File: src/rtl/inst_fetch_unit.sv
`default_nettype none
// ============================================================================
// Module  : inst_fetch_unit
// Brief   : PC owner and instruction-port driver with in-flight tag tracking
//           and an output FIFO; optional IF_MISALIGN_CHK_EN adds fetch_fault.
// Revision: 1.0 - initial release
// ============================================================================
module inst_fetch_unit #(
  parameter logic [31:0] RESET_PC   = 32'h0000_0000,
  parameter int          FIFO_DEPTH = 4,
  parameter int          MEM_LAT    = 2,
  parameter int          ADDR_W     = 14
) (
  input  logic              clk,
  input  logic              rst_n,
  input  logic              redirect_valid,
  input  logic [31:0]       redirect_pc,
  output logic [ADDR_W-1:0] imem_addr,
  input  logic [31:0]       imem_data,
  output logic              if_valid,
  input  logic              if_ready,
  output logic [31:0]       if_pc,
  output logic [31:0]       if_inst
`ifdef IF_MISALIGN_CHK_EN
  ,
  output logic              fetch_fault
`endif
);

  localparam int c_PW = $clog2(FIFO_DEPTH);
  localparam int c_CW = $clog2(FIFO_DEPTH + MEM_LAT + 1);

  logic [31:0]        r_fetch_pc;
  logic [MEM_LAT-1:0] r_tag_vld;
  logic [31:0]        r_tag_pc    [MEM_LAT];
  logic [31:0]        r_fifo_pc   [FIFO_DEPTH];
  logic [31:0]        r_fifo_inst [FIFO_DEPTH];
  logic [c_PW-1:0]    r_wr_ptr;
  logic [c_PW-1:0]    r_rd_ptr;
  logic [c_CW-1:0]    r_count;
  logic [31:0]        r_last_pc;
  logic [31:0]        r_last_inst;

  logic [31:0]        w_target;
  logic [31:0]        w_issue_pc;
  logic [c_CW-1:0]    w_inflight;
  logic [c_CW-1:0]    w_occ;
  logic               w_misalign;
  logic               w_halt;
  logic               w_issue;
  logic               w_push;
  logic               w_pop;

  assign w_target = redirect_pc & ~32'h3;

`ifdef IF_MISALIGN_CHK_EN
  logic r_fault;

  assign w_misalign  = |redirect_pc[1:0];
  assign w_halt      = r_fault;
  assign fetch_fault = r_fault;

  // The fault doubles as the halt flag: only an aligned redirect clears it.
  always_ff @(posedge clk or negedge rst_n) begin
    if (!rst_n)              r_fault <= 1'b0;
    else if (redirect_valid) r_fault <= w_misalign;
  end
`else
  assign w_misalign = 1'b0;
  assign w_halt     = 1'b0;
`endif

  always_comb begin
    w_inflight = '0;
    for (int i = 0; i < MEM_LAT; i++)
      w_inflight = w_inflight + c_CW'(r_tag_vld[i]);
  end

  // Credit uses the pre-dequeue count, so a same-cycle pop frees nothing.
  assign w_occ      = r_count + w_inflight;
  assign w_issue_pc = redirect_valid ? w_target : r_fetch_pc;
  assign w_issue    = redirect_valid ? !w_misalign
                                     : (!w_halt && (w_occ < c_CW'(FIFO_DEPTH)));
  assign imem_addr  = w_issue_pc[ADDR_W+1:2];

  assign if_valid = (r_count != '0);
  assign w_pop    = if_valid & if_ready;
  assign w_push   = r_tag_vld[MEM_LAT-1] & ~redirect_valid;
  assign if_pc    = if_valid ? r_fifo_pc[r_rd_ptr]   : r_last_pc;
  assign if_inst  = if_valid ? r_fifo_inst[r_rd_ptr] : r_last_inst;

  always_ff @(posedge clk or negedge rst_n) begin
    if (!rst_n) begin
      r_fetch_pc  <= RESET_PC;
      r_tag_vld   <= '0;
      for (int i = 0; i < MEM_LAT; i++) r_tag_pc[i] <= '0;
      r_wr_ptr    <= '0;
      r_rd_ptr    <= '0;
      r_count     <= '0;
      r_last_pc   <= '0;
      r_last_inst <= '0;
    end else begin
      r_tag_vld[0] <= w_issue;
      r_tag_pc[0]  <= w_issue_pc;
      for (int i = 1; i < MEM_LAT; i++) begin
        r_tag_vld[i] <= r_tag_vld[i-1] & ~redirect_valid;
        r_tag_pc[i]  <= r_tag_pc[i-1];
      end
      if (w_issue) r_fetch_pc <= w_issue_pc + 32'd4;
      if (if_valid) begin
        r_last_pc   <= if_pc;
        r_last_inst <= if_inst;
      end
      r_rd_ptr <= r_rd_ptr + c_PW'(w_pop);
      if (redirect_valid) begin
        r_wr_ptr <= r_rd_ptr + c_PW'(w_pop);
        r_count  <= '0;
      end else begin
        r_wr_ptr <= r_wr_ptr + c_PW'(w_push);
        r_count  <= r_count + c_CW'(w_push) - c_CW'(w_pop);
      end
    end
  end

  always_ff @(posedge clk) begin
    if (w_push) begin
      r_fifo_pc[r_wr_ptr]   <= r_tag_pc[MEM_LAT-1];
      r_fifo_inst[r_wr_ptr] <= imem_data;
    end
  end

endmodule
`default_nettype wire

File: config.mk
export PLATFORM = ihp-sg13g2
export DESIGN_NAME = inst_fetch_unit
export DESIGN_NICKNAME = d
export VERILOG_FILES = /design/src/rtl/inst_fetch_unit.sv
export SDC_FILE = /design/constraint.sdc
export NUM_CORES = 1
export LEC_CHECK = 0
export BUFFER_PORTS_ARGS = -buffer_cell sg13g2_buf_2
export CAP_MARGIN = 10
export CORE_MARGIN = 20
export CORE_UTILIZATION = 60
export DETAILED_ROUTE_END_ITERATION = 12
export PLACE_DENSITY = 0.83
export SLEW_MARGIN = 20
export SYNTH_ARGS = -nofsm -noshare
export SYNTH_HDL_FRONTEND = slang
export SYNTH_SLANG_ARGS = --single-unit
File: constraint.sdc
create_clock -name clk -period 2.9 [get_ports clk]
set_input_delay 0.58 -clock clk [delete_from_list [all_inputs] [get_ports clk]]
set_output_delay 0.58 -clock clk [all_outputs]
set_load 0.01 [all_outputs]
==> impl_metrics.env <==
export IMPL_status="finished, final reports clean"
export IMPL_fin_nets=1802
export IMPL_die_h_um=278
export IMPL_ant_nets=0
export IMPL_ys_ff_latch=425
export IMPL_clockRootBuffer="buf_8"
export IMPL_crit_start="r_rd_ptr[0]"
export IMPL_grt_overflow=0
export IMPL_path_max_fanout=8
export IMPL_cellPowerDensity_mw_per_mm2=548
export IMPL_grt_max_degree=9
export IMPL_diodes=0
export IMPL_arrival_ns=1.78
export IMPL_dr_pass1_iters=4
export IMPL_synth_mux_area_share_pct=29.2
export IMPL_drt_iter0_markers=398
export IMPL_taps=0
export IMPL_r2r_cells=6
export IMPL_antenna_found_initial=0
export IMPL_synthSimpleGateAreaFrac_pct=3.54
export IMPL_yosys_area_top_type="dfrbpq_1"
export IMPL_irDropWorstVdd_mv=10.3
export IMPL_slew_headroom_pct=80.3
export IMPL_setup_viol=0
export IMPL_fin_area_mm2=0.0400
export IMPL_clkTransAtPathRegs_ns=0.03
export IMPL_gp_congestion=0.508
export IMPL_via_per_inst=6.08
export IMPL_ys_seq_area_share_pct=61.5
export IMPL_core_mm2=0.0556
export IMPL_drv_fanout=0
export IMPL_r2r_end="r_fetch_pc[13]"
export IMPL_clk_path_buf_depth=3
export IMPL_ys_warn_count=1
export IMPL_io_pins=147
export IMPL_dieArea_mm2=0.0770
export IMPL_routed_wl_mm=55.5
export IMPL_clk_latency_ns=0.33
export IMPL_yosysMostFrequentCell="dfrbpq_1"
export IMPL_grt_pass1_wl_mm=84.8
export IMPL_grt_pass1_vias=11567
export IMPL_syn_area_mm2=0.0338
export IMPL_synth_compound_area_share_pct=1.47
export IMPL_cts_resized_gates=0
export IMPL_max_freq_ghz=0.424
export IMPL_synth_flop_cell="dfrbpq_1"
export IMPL_rows=62
export IMPL_synth_comb_area_leader="multiplexers"
export IMPL_place_area_mm2=0.0372
export IMPL_syn_avg_cell_area_um2=27.7
export IMPL_fin_worst_skew_ns=0.00667
export IMPL_cts_tree="done"
export IMPL_wl_per_cell_um=32.0
export IMPL_p_leak_nw=1300
export IMPL_areaGrowthSynthToFinish_pct=18.2
export IMPL_hold_ws_ns=0.189
export IMPL_finalCriticalPeriod_ns=2.36
export IMPL_finalCritPeriodShare_pct=81.4
export IMPL_slew_viol_final=0
export IMPL_dp_hpwl_mm=41.7
export IMPL_port_buffers=144
export IMPL_finalSetupTns_ns=0
export IMPL_rsz0062_at_grt="false"
export IMPL_power_total_mw=21.9
export IMPL_hold_viol_final=0
export IMPL_tightest_slew_ns=0.494
export IMPL_cts_sinks=425
export IMPL_hold_end="r_tag_pc[10]"
export IMPL_start_util_pct=60.9
export IMPL_htreeDepth=3
export IMPL_via_count=10552
export IMPL_hold_path_startpoint="r_tag_pc[42]"
export IMPL_track_usage_pct=9.37
export IMPL_yosys_top_cells_area="dfrbpq_1 62%, mux2_1 22%, mux4_1 7.2%"
export IMPL_finish_utilization_pct=72.0
export IMPL_cp_required_ns=2.32
export IMPL_cts_post_setup_buffers_inserted=0
export IMPL_r2r_start="r_fetch_pc[4]"
export IMPL_cp_end_kind="output port"
export IMPL_cts_buffers=63
export IMPL_hold_buffers=0
export IMPL_layout_drive_gt1_share_pct=14.4
export IMPL_postSynthCellCount=1223
export IMPL_min_path_cells=0
export IMPL_synthTopCellsByCount="425 x dfrbpq_1, 410 x mux2_1, 64 x mux4_1"
export IMPL_hp_class="reg -> reg"
export IMPL_worstSetupPathType="reg -> out"
export IMPL_dieWidth_um=278
export IMPL_cap_viol_max_count=0
export IMPL_synth_xor_area_share_pct=1.24
export IMPL_post_synth_num_cell_types=31
export IMPL_cp_start_kind="register"
export IMPL_regToRegSetupSlack_ns=1.23
export IMPL_synth_top_cell_area_share_pct=61.5
export IMPL_drc=0
## through the flow
stage          setup WS (ns)  instances
2_1_floorplan          0.965       1478
3_3_place_gp           0.574       1669
3_5_place_dp           0.521       1669
4_1_cts                0.470       1736
5_1_grt                0.394       1736
6_report               0.540       1736
## worst max path at each step
| stage | endpoint | slack (ns) |
|---|---|---|
| after floorplan | imem_addr[0] | 0.96 |
| after global routing | if_inst[22] | 0.39 |
| after CTS | if_inst[22] | 0.47 |
| final | if_inst[22] | 0.54 |
| after global placement | r_fetch_pc[31] | 0.57 |
| after detailed placement | r_fetch_pc[31] | 0.52 |
## area by class of cell
| type | count | area [µm²] |
|---|---|---|
| clock buffer | 66 | 2800 |
| clock inverter | 1 | 5.44 |
| fill | 2130 | 15600 |
| inverter | 12 | 65.3 |
| multi-input combinational | 687 | 12000 |
| sequential | 425 | 20800 |
| tie | 256 | 1860 |
| timing repair buffer | 289 | 2460 |
## where the power goes
part / switching [mW] / internal, mW
clock network: 1.61 / 3.06
logic: 2.05 / 3.30
registers: 0.810 / 11.1
## critical path, stage by stage (launching register included)
cell and delay, ns:
dfrbpq_1 0.30, buf_2 0.25, buf_1 0.32, mux4_1 0.33
mux2_1 0.15, buf_2 0.10
## sequential cells by signal (all words and copies together), names as in the netlist
register / count
r_count: 3
r_fetch_pc: 32
r_fifo_inst: 128
r_fifo_pc: 128
r_last_inst: 32
r_last_pc: 32
r_rd_ptr: 2
r_tag_pc: 64
r_tag_vld: 2
r_wr_ptr: 2
## routing by layer
layer | up-vias | track usage, % | wire length [µm] | share of wire (%)
Metal4 | 2 | 0.140 | 826 | 1.5
Metal3 | 106 | 14.5 | 23500 | 42
Metal2 | 4856 | 23.8 | 31100 | 56
Metal1 | 5588 | - | - | -
Metal5 | - | 0 | 37 | 0.067
## cell usage in the layout, fill, tap and decap left out, types with 11 or more instances in the layout
cell / n
dfrbpq_1: 425
tiehi: 256
mux2_1: 410
mux4_1: 64
nand2b_1: 11
inv_1: 13
nand2_1: 57
o21ai_1: 43
buf_1: 116
buf_16: 57
xnor2_1: 24
buf_8: 11
buf_2: 168
## cells by family (layout without fill, tap and decap cells)
| kind of cell | count (synthesis) | count (layout) |
|---|---|---|
| buf+inv | 110 | 368 |
| simple gates | 130 | 130 |
| compound gates | 54 | 54 |
| flops | 425 | 425 |
| xor+xnor | 29 | 29 |
| mux | 474 | 474 |
| other cells | 1 | 256 |
Power figures use the tool's default switching activity.
